[src/rtl/div_pkg.sv]
// Shared types and helpers for the iterative RV32M divider.
// Operation encoding matches the funct3[1:0] ordering of DIV/DIVU/REM/REMU.
package div_pkg;

    localparam int XLEN = 32;

    typedef enum logic [1:0] {
        DIV  = 2'b00,
        DIVU = 2'b01,
        REM  = 2'b10,
        REMU = 2'b11
    } div_op_e;

    typedef enum logic [1:0] {
        IDLE = 2'b00,
        RUN  = 2'b01,
        DONE = 2'b10
    } div_state_e;

    function automatic logic [XLEN-1:0] neg32(input logic [XLEN-1:0] x);
        return ~x + {{(XLEN-1){1'b0}}, 1'b1};
    endfunction

    function automatic logic op_is_signed(input div_op_e op);
        return (op == DIV) || (op == REM);
    endfunction

    function automatic logic op_is_rem(input div_op_e op);
        return (op == REM) || (op == REMU);
    endfunction

endpackage

[src/rtl/full_adder_32_bit.sv]
// 32-bit ripple-carry adder; the divider uses it as its trial subtractor
// by feeding the inverted divisor with cin=1.
module full_adder_32_bit (
    input  logic [31:0] a,
    input  logic [31:0] b,
    input  logic        cin,
    output logic [31:0] sum,
    output logic        cout
);

    always_comb begin
        logic c;
        sum = '0;
        c   = cin;
        for (int unsigned i = 0; i < 32; i++) begin
            sum[i] = a[i] ^ b[i] ^ c;
            c      = (a[i] & b[i]) | (c & (a[i] ^ b[i]));
        end
        cout = c;
    end

endmodule

[src/rtl/div_unit_32.sv]
// Iterative restoring divider for DIV/DIVU/REM/REMU: one quotient bit per
// cycle through a shared 32-bit ripple subtractor, start/ready/valid handshake.
import div_pkg::*;

module div_unit_32 #(
    parameter int XLEN  = 32,
    parameter int ITERS = 32
) (
    input  logic            i_clk,
    input  logic            i_reset,
    input  logic            i_start,
    input  logic [1:0]      i_op,
    input  logic [XLEN-1:0] i_dividend,
    input  logic [XLEN-1:0] i_divisor,
    output logic            o_ready,
    output logic            o_valid,
    output logic [XLEN-1:0] o_result
);

    div_state_e      state, state_nx;
    div_op_e         op_q;
    logic            q_neg, r_neg;
    logic            pend;
    logic [4:0]      count;
    logic [XLEN-1:0] quo, rem, dvs;

    // Accept-time decode of the incoming operands
    div_op_e         in_op;
    logic            in_signed, a_neg, b_neg;
    logic            div_zero, ovf;
    logic [XLEN-1:0] a_mag, b_mag;

    always_comb begin
        in_op     = div_op_e'(i_op);
        in_signed = op_is_signed(in_op);
        a_neg     = in_signed & i_dividend[XLEN-1];
        b_neg     = in_signed & i_divisor[XLEN-1];
        a_mag     = a_neg ? neg32(i_dividend) : i_dividend;
        b_mag     = b_neg ? neg32(i_divisor) : i_divisor;
        div_zero  = (i_divisor == '0);
        ovf       = in_signed && (i_dividend == {1'b1, {(XLEN-1){1'b0}}})
                              && (i_divisor == '1);
    end

    // One restoring step: rem[31] shifted out means the trial always fits
    logic [XLEN-1:0] shifted, diff;
    logic            carry_out, cout, take;

    assign shifted   = {rem[XLEN-2:0], quo[XLEN-1]};
    assign carry_out = rem[XLEN-1];

    full_adder_32_bit u_trial_sub (
        .a    (shifted),
        .b    (~dvs),
        .cin  (1'b1),
        .sum  (diff),
        .cout (cout)
    );

    assign take = carry_out | cout;

    logic [XLEN-1:0] quo_fix, rem_fix, final_result;

    always_comb begin
        quo_fix      = q_neg ? neg32(quo) : quo;
        rem_fix      = r_neg ? neg32(rem) : rem;
        final_result = op_is_rem(op_q) ? rem_fix : quo_fix;
    end

    always_comb begin
        state_nx = state;
        case (state)
            IDLE:    if (i_start) state_nx = RUN;
            RUN:     if (pend) state_nx = DONE;
            DONE:    state_nx = IDLE;
            default: state_nx = IDLE;
        endcase
        o_ready = (state == IDLE);
        o_valid = (state == DONE);
    end

    always_ff @(posedge i_clk or posedge i_reset) begin
        if (i_reset) begin
            state <= IDLE;
        end else begin
            state <= state_nx;
        end
    end

    // Special cases preload quo/rem with the answer and set pend, so the single
    // RUN cycle that follows only applies sign correction and registers it.
    always_ff @(posedge i_clk or posedge i_reset) begin
        if (i_reset) begin
            op_q     <= DIV;
            q_neg    <= 1'b0;
            r_neg    <= 1'b0;
            pend     <= 1'b0;
            count    <= '0;
            quo      <= '0;
            rem      <= '0;
            dvs      <= '0;
            o_result <= '0;
        end else begin
            case (state)
                IDLE: begin
                    if (i_start) begin
                        op_q  <= in_op;
                        r_neg <= a_neg;
                        count <= '0;
                        dvs   <= b_mag;
                        if (div_zero) begin
                            quo   <= '1;
                            rem   <= a_mag;
                            q_neg <= 1'b0;
                            pend  <= 1'b1;
                        end else if (ovf) begin
                            quo   <= {1'b1, {(XLEN-1){1'b0}}};
                            rem   <= '0;
                            q_neg <= 1'b0;
                            pend  <= 1'b1;
                        end else begin
                            quo   <= a_mag;
                            rem   <= '0;
                            q_neg <= a_neg ^ b_neg;
                            pend  <= 1'b0;
                        end
                    end
                end
                RUN: begin
                    if (pend) begin
                        o_result <= final_result;
                        pend     <= 1'b0;
                    end else begin
                        rem   <= take ? diff : shifted;
                        quo   <= {quo[XLEN-2:0], take};
                        count <= count + 5'd1;
                        if (count == 5'(ITERS - 1)) pend <= 1'b1;
                    end
                end
                default: begin
                end
            endcase
        end
    end

endmodule
[config.mk]
export PLATFORM = ihp-sg13g2
export DESIGN_NAME = div_unit_32
export DESIGN_NICKNAME = d
export VERILOG_FILES = /design/src/rtl/div_pkg.sv /design/src/rtl/full_adder_32_bit.sv /design/src/rtl/div_unit_32.sv
export SDC_FILE = /design/constraint.sdc
export NUM_CORES = 1
export LEC_CHECK = 0
export BUFFER_PORTS_ARGS = -buffer_cell sg13g2_buf_1
export CORE_MARGIN = 20
export CORE_UTILIZATION = 55
export CTS_CLUSTER_SIZE = 7
export DETAILED_ROUTE_END_ITERATION = 8
export PLACE_DENSITY_LB_ADDON = 0.1
export SYNTH_ARGS = -nofsm -noshare
export SYNTH_HDL_FRONTEND = slang
export SYNTH_SLANG_ARGS = --single-unit
[constraint.sdc]
create_clock -name i_clk -period 4 [get_ports i_clk]
set_input_delay 0.6 -clock i_clk [delete_from_list [all_inputs] [get_ports i_clk]]
set_output_delay 0.6 -clock i_clk [all_outputs]
set_load 0.02 [all_outputs]
==> results_dict.tcl, run 1 <==
set metrics [dict create \
    fmax_mhz 351 \
    period_needed_ps 2850 \
    place.gp.congestion 0.525 \
    power_density_mw_per_mm2 402 \
    finalHoldWorstSlack_ps 277 \
    synth_seq_cells 139 \
    seq_area_frac_synth_pct 36.0 \
    numCtsBuffers 49 \
    layout.nets 1608 \
    leakagePower_nw 884 \
    cts-resized-gates 0 \
    crit_arrival_ps 3090 \
    cts_sinks 139 \
    timing.final.crit_share_pct 71.1 \
    grt.total_usage_pct 10.2 \
    drv_fanout 1 \
    fin_worst_skew_ps 9.09 \
    cap_violations 0 \
    area_delta_synth_final_pct 11.5 \
    wire_per_inst_um 25.3 \
    grt-ovfl-total 0 \
    fin_tns_setup_ps 0 \
    grt_pass1_vias 9451 \
    num_antenna_cells 0 \
    grt_pass1_wl_um 60400 \
    status "finished with violations" \
    worst-path-buf-inv 2 \
    synth_area_mm2 0.0189 \
    rsz0062_at_grt "no" \
    drive_gt1_share_pct 4.01 \
    ant_nets 0 \
    postSynthCellCount 1393 \
    num_io_pins 103 \
    die_w_um 225 \
    worstHoldPathType "reg2reg" \
    first_pass_iters 5 \
    cts_root_buffer "buf_8" \
    relSlewSlack_pct 81.0 \
    path_class "in2reg" \
    vias 9617 \
    postSynthAreaPerCell_um2 13.6 \
    ctsHoldBuffers 0 \
    peakVddDrop_mv 8.32 \
    cts_buffer_depth 3 \
    hold_viol 0 \
    cts_tree "built" \
    io_buffers 102 \
    failed_checks "max-fanout violations" \
    crit_family "simple AND/OR/NAND/NOR gates" \
    synth_top_cell_by_area "dfrbpq_1" \
    slowest_stage "nor3_1" \
    tightest_slew_ps 475 \
    synth_cell_type_count 34 \
    grt_max_degree 17 \
    fp-row-count 48 \
    viasPerCell 6.21 \
    layout_commonest_cell "buf_1" \
    die_y_um 225 \
    hpwl_um 32000 \
    crit_fanout 8 \
    synth_warnings 1 \
    worstSetupStartpointType "primary input" \
    drt_iter0_drc 525 \
    insertion_delay_ps 370 \
    slew_viol_final 0 \
    path_cells "buf_1 > nor4_2 > nand4_1 > nor4_2 > nand4_1 > or4_1 > or3_1 > or2_1 > nor3_1 > buf_1 > a221oi_1 > a21oi_1" \
    yosys.area.top_type_share_pct 36.0 \
    fp.coreArea_mm2 0.0336 \
    finalWirelength_um 39200 \
    n_tap_cell 0 \
    postCtsSetupBuffers 0 \
    cts_max_level 5 \
    setup_viol 0 \
    initial_utilization_pct 56.3 \
    synth-main-ff-cell "dfrbpq_1" \
    max_stage_delay_ps 320 \
    clkTransAtPathRegs_ps 20 \
    die-area_mm2 0.0508 \
    antenna_found_initial 0 \
    drcViolationCount 0 \
    yosys-top-cells-area "dfrbpq_1 36%, xnor2_1 10%, o21ai_1 9.9%, nand2_1 5.2%, nor2_1 5.2%" \
    synth_nets 1462 \
    most-common-layout-cells "215 x buf_1, 206 x o21ai_1, 139 x dfrbpq_1, 136 x nand2_1, 135 x nor2_1" \
    worstPathRequired_ps 4240 \
    end_kind "flip-flop" \
]
[state kept, by name, summed over array words and instances (netlist names)]
signal and flops:
dvs 32, o_result 32, quo 32, rem 32
count 5, state 2, op_q 1, pend 1
q_neg 1, r_neg 1
[cell families after synthesis]
family / share of synthesized area (%)
DFF: 36.0
muxes: 0.767
AOI/OAI and AO/OA: 18.8
xor gates and xnor gates: 13.7
buffers and inverters: 6.65
and+or+nand+nor: 24.1
[final timing paths]
kind                       slack (ps)                     start  depth (start not counted)                        to
max in group asynchronous        2420                   i_reset                          6       quo[13]$_DFFE_PP0P_
setup reg to reg                 1380       quo[31]$_DFFE_PP0P_                         15        rem[6]$_DFFE_PP0P_
hold reg to reg                   280  o_result[10]$_DFFE_PP0P_                          2  o_result[10]$_DFFE_PP0P_
setup / recovery                 1150              i_divisor[0]                         12        rem[9]$_DFFE_PP0P_
hold / removal                    280  o_result[10]$_DFFE_PP0P_                          2  o_result[10]$_DFFE_PP0P_
min in group asynchronous         700                   i_reset                          2       rem[27]$_DFFE_PP0P_
[Yosys cell counts (3+ instances only)]
library cell,number
a21o_1,22
a21oi_1,102
a221oi_1,19
a22oi_1,19
and2_1,10
and3_1,5
and4_1,4
buf_1,103
buf_2,11
buf_4,5
dfrbpq_1,139
inv_1,58
mux2_1,8
nand2_1,136
nand2b_1,32
nand3_1,33
nand3b_1,12
nand4_1,21
nor2_1,135
nor2_2,3
nor2b_1,39
nor3_1,38
nor4_1,9
nor4_2,7
o21ai_1,206
or2_1,19
or3_1,6
or4_1,9
xnor2_1,134
xor2_1,45
[stage by stage]
step / util [%] / power [mW] / cell area (um^2) / setup WS (ps) / cells
after floorplan: - / 6.00 / 18900 / 820 / 1393
after global placement: 58.1 / 6.70 / 19500 / 917 / 1488
after detailed placement: 58.1 / 6.76 / 19500 / 829 / 1488
after CTS: 62.8 / 8.48 / 21100 / 1230 / 1548
after global routing: 62.8 / 9.06 / 21100 / 1040 / 1548
final: 62.8 / 8.48 / 21100 / 1150 / 1548
[final cells by class]
type                    instances  area (um^2)
clock buffers                  49         1500
clock inverters                11         59.9
inverters                      58          316
fillers                      1857        12500
multi-input cells            1076        10900
repair buffers                215         1560
flip-flops and latches        139         6810
[power breakdown]
group	internal [mW]	switching (mW)
Combinational	1.52	1.89
Clock	1.19	0.503
Sequential	2.87	0.515
[routing by layer]
layer,global-route usage [%],part of all wire [%],vias to the layer above,wire (um)
Metal1,-,-,5116,-
Metal2,23.6,49,4302,19100
Metal3,17.6,48,197,18900
Metal4,0.00861,3.0,2,1180
Metal5,0,0.036,-,14
[worst min-delay path: stages, from the launching register on]
cell and delay (ps):
dfrbpq_1 170, nand2_1 40, o21ai_1 40
(Power assumes the default switching activity.)
==> inputs of run 2 (changes only) <==
- clock period: 4 -> 2.7 ns (I/O delays scaled with it)
==> results_dict.tcl, run 2 (synthesis gave the netlist of run 1 again) <==
set metrics [dict create \
    status "finished with violations" \
    failed_checks "max-fanout violations" \
    rsz0062_at_grt "no" \
    viasPerCell 6.25 \
    die_w_um 225 \
    worstPathRequired_ps 2940 \
    most-common-layout-cells "231 x buf_1, 206 x o21ai_1, 139 x dfrbpq_1, 136 x nand2_1, 135 x nor2_1" \
    first_pass_iters 5 \
    num_antenna_cells 0 \
    p_switching_mw 4.35 \
    cts_tree "built" \
    cts_max_level 5 \
    fin_worst_skew_ps 7.93 \
    end_kind "flip-flop" \
    p_sw_share_pct 34.5 \
    peakVddDrop_mv 11.8 \
    multiInputGateArea_mm2 0.0109 \
    postCtsSetupBuffers 0 \
    fp.coreArea_mm2 0.0336 \
    max_stage_delay_ps 270 \
    p_int_mw 8.27 \
    ant_nets 0 \
    r2r_setup_slack_ps 230 \
    relSlewSlack_pct 79.2 \
    antenna_found_initial 0 \
    path_class "reg2reg" \
    timing.final.crit_share_pct 91.5 \
    setup_viol 0 \
    io_buffers 102 \
    fp-row-count 48 \
    cap_violations 0 \
    ctsHoldBuffers 0 \
    wire_per_inst_um 25.8 \
    cts_buffer_depth 3 \
    layout.nets 1627 \
    layout_commonest_cell "buf_1" \
    combPwrFrac_pct 40.3 \
    cts_root_buffer "buf_8" \
    die-area_mm2 0.0508 \
    insertion_delay_ps 370 \
    fmax_mhz 405 \
    postLayoutCoreUtil_pct 63.2 \
    clock_power_share_pct 20.0 \
    drv_fanout 1 \
    power_density_mw_per_mm2 594 \
    grt_max_degree 17 \
    grt_pass1_wl_um 62000 \
    drt_iter0_drc 478 \
    grt_pass1_vias 9625 \
    fillers 1807 \
    hold_viol 0 \
    worstSetupStartpointType "flip-flop" \
    drive_gt1_share_pct 4.21 \
    crit_fanout 8 \
    num_io_pins 103 \
    n_tap_cell 0 \
    crit_arrival_ps 2720 \
    clkTransAtPathRegs_ps 30 \
    numCtsBuffers 49 \
    initial_utilization_pct 56.3 \
    area_delta_synth_final_pct 12.3 \
    die_y_um 225 \
    finalWirelength_um 40500 \
    slowest_stage "dfrbpq_1" \
    total_power_mw 12.6 \
    finalHoldWorstSlack_ps 232 \
    slew_viol_final 0 \
    period_needed_ps 2470 \
    hpwl_um 33100 \
    cts_sinks 139 \
    register_area_mm2 0.00681 \
    drcViolationCount 0 \
    path_cells "buf_1 > nand2b_1 > a221oi_1 > o21ai_1 > nand2_1 > a22oi_1 > a21o_1 > o21ai_1 > a22oi_1 > or2_1 > buf_1 > nor2_1 > xnor2_1 > a21oi_1" \
    power_frac_seq_pct 39.6 \
    vias 9792 \
    grt-ovfl-total 0 \
    cts-resized-gates 0 \
    worstHoldPathType "in2reg" \
    grt.total_usage_pct 10.4 \
    place.gp.congestion 0.532 \
    tightest_slew_ps 521 \
    leakagePower_nw 889 \
]
run 2: per-stage QoR:
stage / TNS, ps / instances / setup WS (ps) / cell area [um^2]
2_1_floorplan: 0 / 1393 / 352 / 18900
3_3_place_gp: -32.1 / 1507 / -32.1 / 19700
3_5_place_dp: -97.7 / 1507 / -73.6 / 19700
4_1_cts: 0 / 1567 / 281 / 21200
5_1_grt: 0 / 1567 / 19.2 / 21200
6_report: 0 / 1567 / 229 / 21200
run 2: critical path: cells and delay by family (launching register included):
family	cells	cell delay [ps]
flops	1	270
compound gates	7	1030
buf+inv	2	340
simple gates	4	600
xor+xnor	1	110
run 2: metal layers:
layer	track usage [%]	routed length [um]	vias to the layer above
Metal1	-	-	5161
Metal2	24.6	19800	4385
Metal3	17.7	19000	242
Metal4	0.103	1570	4
Metal5	0	54	-
run 2: layout make-up:
cell class | count | share of cell area, %
Multi-Input combinational cell | 1076 | 51.1
Clock buffer | 49 | 7.08
Timing Repair Buffer | 234 | 8.02
Sequential cell | 139 | 32.0
Inverter | 58 | 1.49
Clock inverter | 11 | 0.282
run 2: worst paths after layout:
| kind | startpoint | to | cells after the start |
|---|---|---|---|
| worst min-delay path | i_op[1] | op_q[1]$_DFFE_PP0P_ | 2 |
| max in group asynchronous | i_reset | quo[7]$_DFFE_PP0P_ | 5 |
| worst max-delay path | rem[0]$_DFFE_PP0P_ | rem[22]$_DFFE_PP0P_ | 14 |
| worst max register to register | rem[0]$_DFFE_PP0P_ | rem[22]$_DFFE_PP0P_ | 14 |
| worst min register to register | o_result[7]$_DFFE_PP0P_ | o_result[7]$_DFFE_PP0P_ | 2 |
| min in group asynchronous | i_reset | rem[25]$_DFFE_PP0P_ | 3 |
run 2: power groups by stage:
stage	sequential, mW	clock [mW]	combinational (mW)
after global placement	5.00	0	4.95
after CTS	5.01	2.54	5.07
final	5.01	2.53	5.09
after detailed placement	5.03	0	5.04
after floorplan	4.71	0	4.16
after global routing	5.14	2.64	5.70
==> inputs of run 3 (changes only) <==
- ABC_AREA: default -> 1
==> results_dict.tcl, run 3 <==
set metrics [dict create \
    most-common-layout-cells "644 x buf_1, 155 x nor2_1, 137 x dfrbpq_1, 134 x o21ai_1, 124 x nand2_2" \
    cap_violations 0 \
    setup_slack_ps -1440 \
    worst-path-buf-inv 5 \
    fmax_mhz 242 \
    power_density_mw_per_mm2 619 \
    fp-row-count 48 \
    cts_sinks 139 \
    die_y_um 226 \
    clock_power_share_pct 16.3 \
    status "finished with violations" \
    hold_viol 0 \
    initial_utilization_pct 56.4 \
    fp.coreArea_mm2 0.0336 \
    yosys.area.top_type_share_pct 35.9 \
    io_buffers 102 \
    viasPerCell 5.99 \
    metal3_length_um 19300 \
    area_delta_synth_final_pct 34.5 \
    period_needed_ps 4140 \
    grt.total_usage_pct 13.0 \
    end_kind "flip-flop" \
    insertion_delay_ps 390 \
    path_class "reg2reg" \
    drv_fanout 1 \
    synthXorXnorAreaFrac_pct 9.19 \
    crit_fanout 7 \
    synthSimpleGateAreaFrac_pct 28.2 \
    place_inst 1803 \
    grt_max_degree 17 \
    n_tap_cell 0 \
    yosys-top-cells-area "dfrbpq_1 36%, xnor2_1 7.1%, nand2_1 7.0%, nor2_1 6.9%, o21ai_1 6.4%" \
    finalWirelength_um 52700 \
    seq_area_frac_synth_pct 35.9 \
    synth-main-ff-cell "dfrbpq_1" \
    synth_top_cell_by_area "dfrbpq_1" \
    first_pass_iters 5 \
    crit_arrival_ps 4390 \
    wl_metal4_um 5980 \
    drcViolationCount 0 \
    critPathMostFrequentCell "nand2_2" \
    postSynthAreaPerCell_um2 13.3 \
    cts_root_buffer "buf_8" \
    finalHoldWorstSlack_ps 226 \
    combPwrFrac_pct 53.2 \
    peakVddDrop_mv 19.7 \
    slowest_stage "dfrbpq_1" \
    cts_tree "built" \
    wl_metal2_um 27300 \
    fillers 1532 \
    yosys-top-cells-count "182 x nand2_1, 179 x nor2_1, 139 x dfrbpq_1" \
    clkTransAtPathRegs_ps 30 \
    synth_seq_cells 139 \
    total_power_mw 15.8 \
    ant_nets 0 \
    p_switching_mw 6.16 \
    leakagePower_nw 692 \
    num_antenna_cells 0 \
    r2r_setup_slack_ps -1440 \
    max_stage_delay_ps 180 \
    postSynthCellCount 1421 \
    drt_iter0_drc 1073 \
    worstSetupStartpointType "flip-flop" \
    p_int_mw 9.62 \
    cts_buffer_depth 3 \
    layout_commonest_cell "buf_1" \
    setup_viol 83 \
    cts_max_level 5 \
    grt_pass1_vias 11700 \
    synth_area_mm2 0.0190 \
    worstPathRequired_ps 2950 \
    slew_viol_final 0 \
    power_frac_seq_pct 30.5 \
    rsz0062_at_grt "yes" \
    worstHoldPathType "in2reg" \
    synth_nets 1490 \
    relSlewSlack_pct 85.2 \
    muxShareOfSynthArea_pct 1.63 \
    grt_pass1_wl_um 77600 \
    wire_per_inst_um 25.2 \
    fin_worst_skew_ps 22.6 \
    die_w_um 226 \
    grt-ovfl-total 0 \
    synth_warnings 1 \
    numCtsBuffers 49 \
    failed_checks "max-fanout violations, negative setup slack" \
    layout.nets 2149 \
    crit_family "simple AND/OR/NAND/NOR gates" \
    tightest_slew_ps 371 \
    drive_gt1_share_pct 16.7 \
    num_io_pins 103 \
    final_cells 2089 \
    antenna_found_initial 0 \
    synth_cell_type_count 34 \
    synth_most_common_cell "nand2_1" \
    timing.final.crit_share_pct 153 \
    place.gp.congestion 0.540 \
    synth_comb_area_leader "simple AND/OR/NAND/NOR gates" \
    hpwl_um 34900 \
    die-area_mm2 0.0509 \
    p_sw_share_pct 39.0 \
    synth_compound_area_share_pct 15.4 \
    vias 12500 \
]
==> run 3: cell types whose count changed after synthesis, moves of 19 or more <==
cell      change
o21ai_1      -72
inv_1        +64
nand2_2      +61
buf_1        -59
nand3_1      +58
nand2_1      +46
nor2_1       +44
xnor2_1      -41
nor2b_1      -34
a21oi_2      +28
nor2_2       +21
a21o_1       -20
buf_8        +20
a221oi_1     -19
==> run 3: cell families after synthesis <==
logic type,count (synthesis)
AND/OR/NAND/NOR,637
flip-flops,139
AO/OA/AOI/OAI,297
buffers and inverters,211
multiplexers,17
XOR/XNOR,120
==> run 3: area by class of cell <==
cell class              instances  area [um^2]  area share, %
inverters                     132          827           3.24
multi-input cells            1071        10800           42.2
clock inverters                11         59.9          0.235
clock buffers                  49         1500           5.90
flip-flops and latches        139         6810           26.7
repair buffers                687         5540           21.7
==> run 3: repair_timing <==
action | 4_1_cts | 5_1_grt
endpoints found under the setup margin | 79 | 86
setup buffers | 159 | 92
gates resized for setup | 39 | 69
hold endpoints to repair | 0 | 0
hold buffers | 0 | 0
pin swaps | 26 | 46
==> run 3: routing by layer <==
metal	track usage (%)	up-vias	part of all wire (%)
Metal5	0	-	0.049
Metal4	1.67	14	11
Metal2	35.2	5740	52
Metal1	-	6066	-
Metal3	17.2	690	37
==> run 3: tightest hold or removal path: cells and delay by family <==
kind	cells	cell delay, ps
buf+inv	1	70
simple gates	1	60
compound gates	1	30
==> run 3: final timing paths <==
path	startpoint	endpoint	cells past startpoint
min	i_op[1]	op_q[1]$_DFFE_PP0P_	3
max in group asynchronous	i_reset	rem[7]$_DFFE_PP0P_	5
min reg2reg	count[4]$_DFFE_PP0P_	count[4]$_DFFE_PP0P_	2
max	dvs[1]$_DFFE_PP0P_	rem[16]$_DFFE_PP0P_	70
max reg2reg	dvs[1]$_DFFE_PP0P_	rem[16]$_DFFE_PP0P_	70
min in group asynchronous	i_reset	o_result[11]$_DFFE_PP0P_	3
==> run 3: power by group through the flow <==
stage | Clock, mW | Combinational [mW] | Sequential (mW)
2_1_floorplan | 0 | 4.98 | 4.76
3_3_place_gp | 0 | 6.45 | 4.77
3_5_place_dp | 0 | 6.60 | 4.79
4_1_cts | 2.55 | 7.64 | 4.79
5_1_grt | 2.68 | 9.18 | 4.90
6_report | 2.57 | 8.40 | 4.81
==> run 3: through the flow <==
step	TNS [ps]	worst slack (ps)	utilization (%)	instance area [um^2]
floorplan	-44450	-971	-	19300
global placement	-59820	-918	64.6	21700
detailed placement	-67170	-1040	64.6	21700
CTS	-48970	-1030	73.4	24700
global route	-95810	-1770	75.9	25500
finish	-69690	-1440	75.9	25500
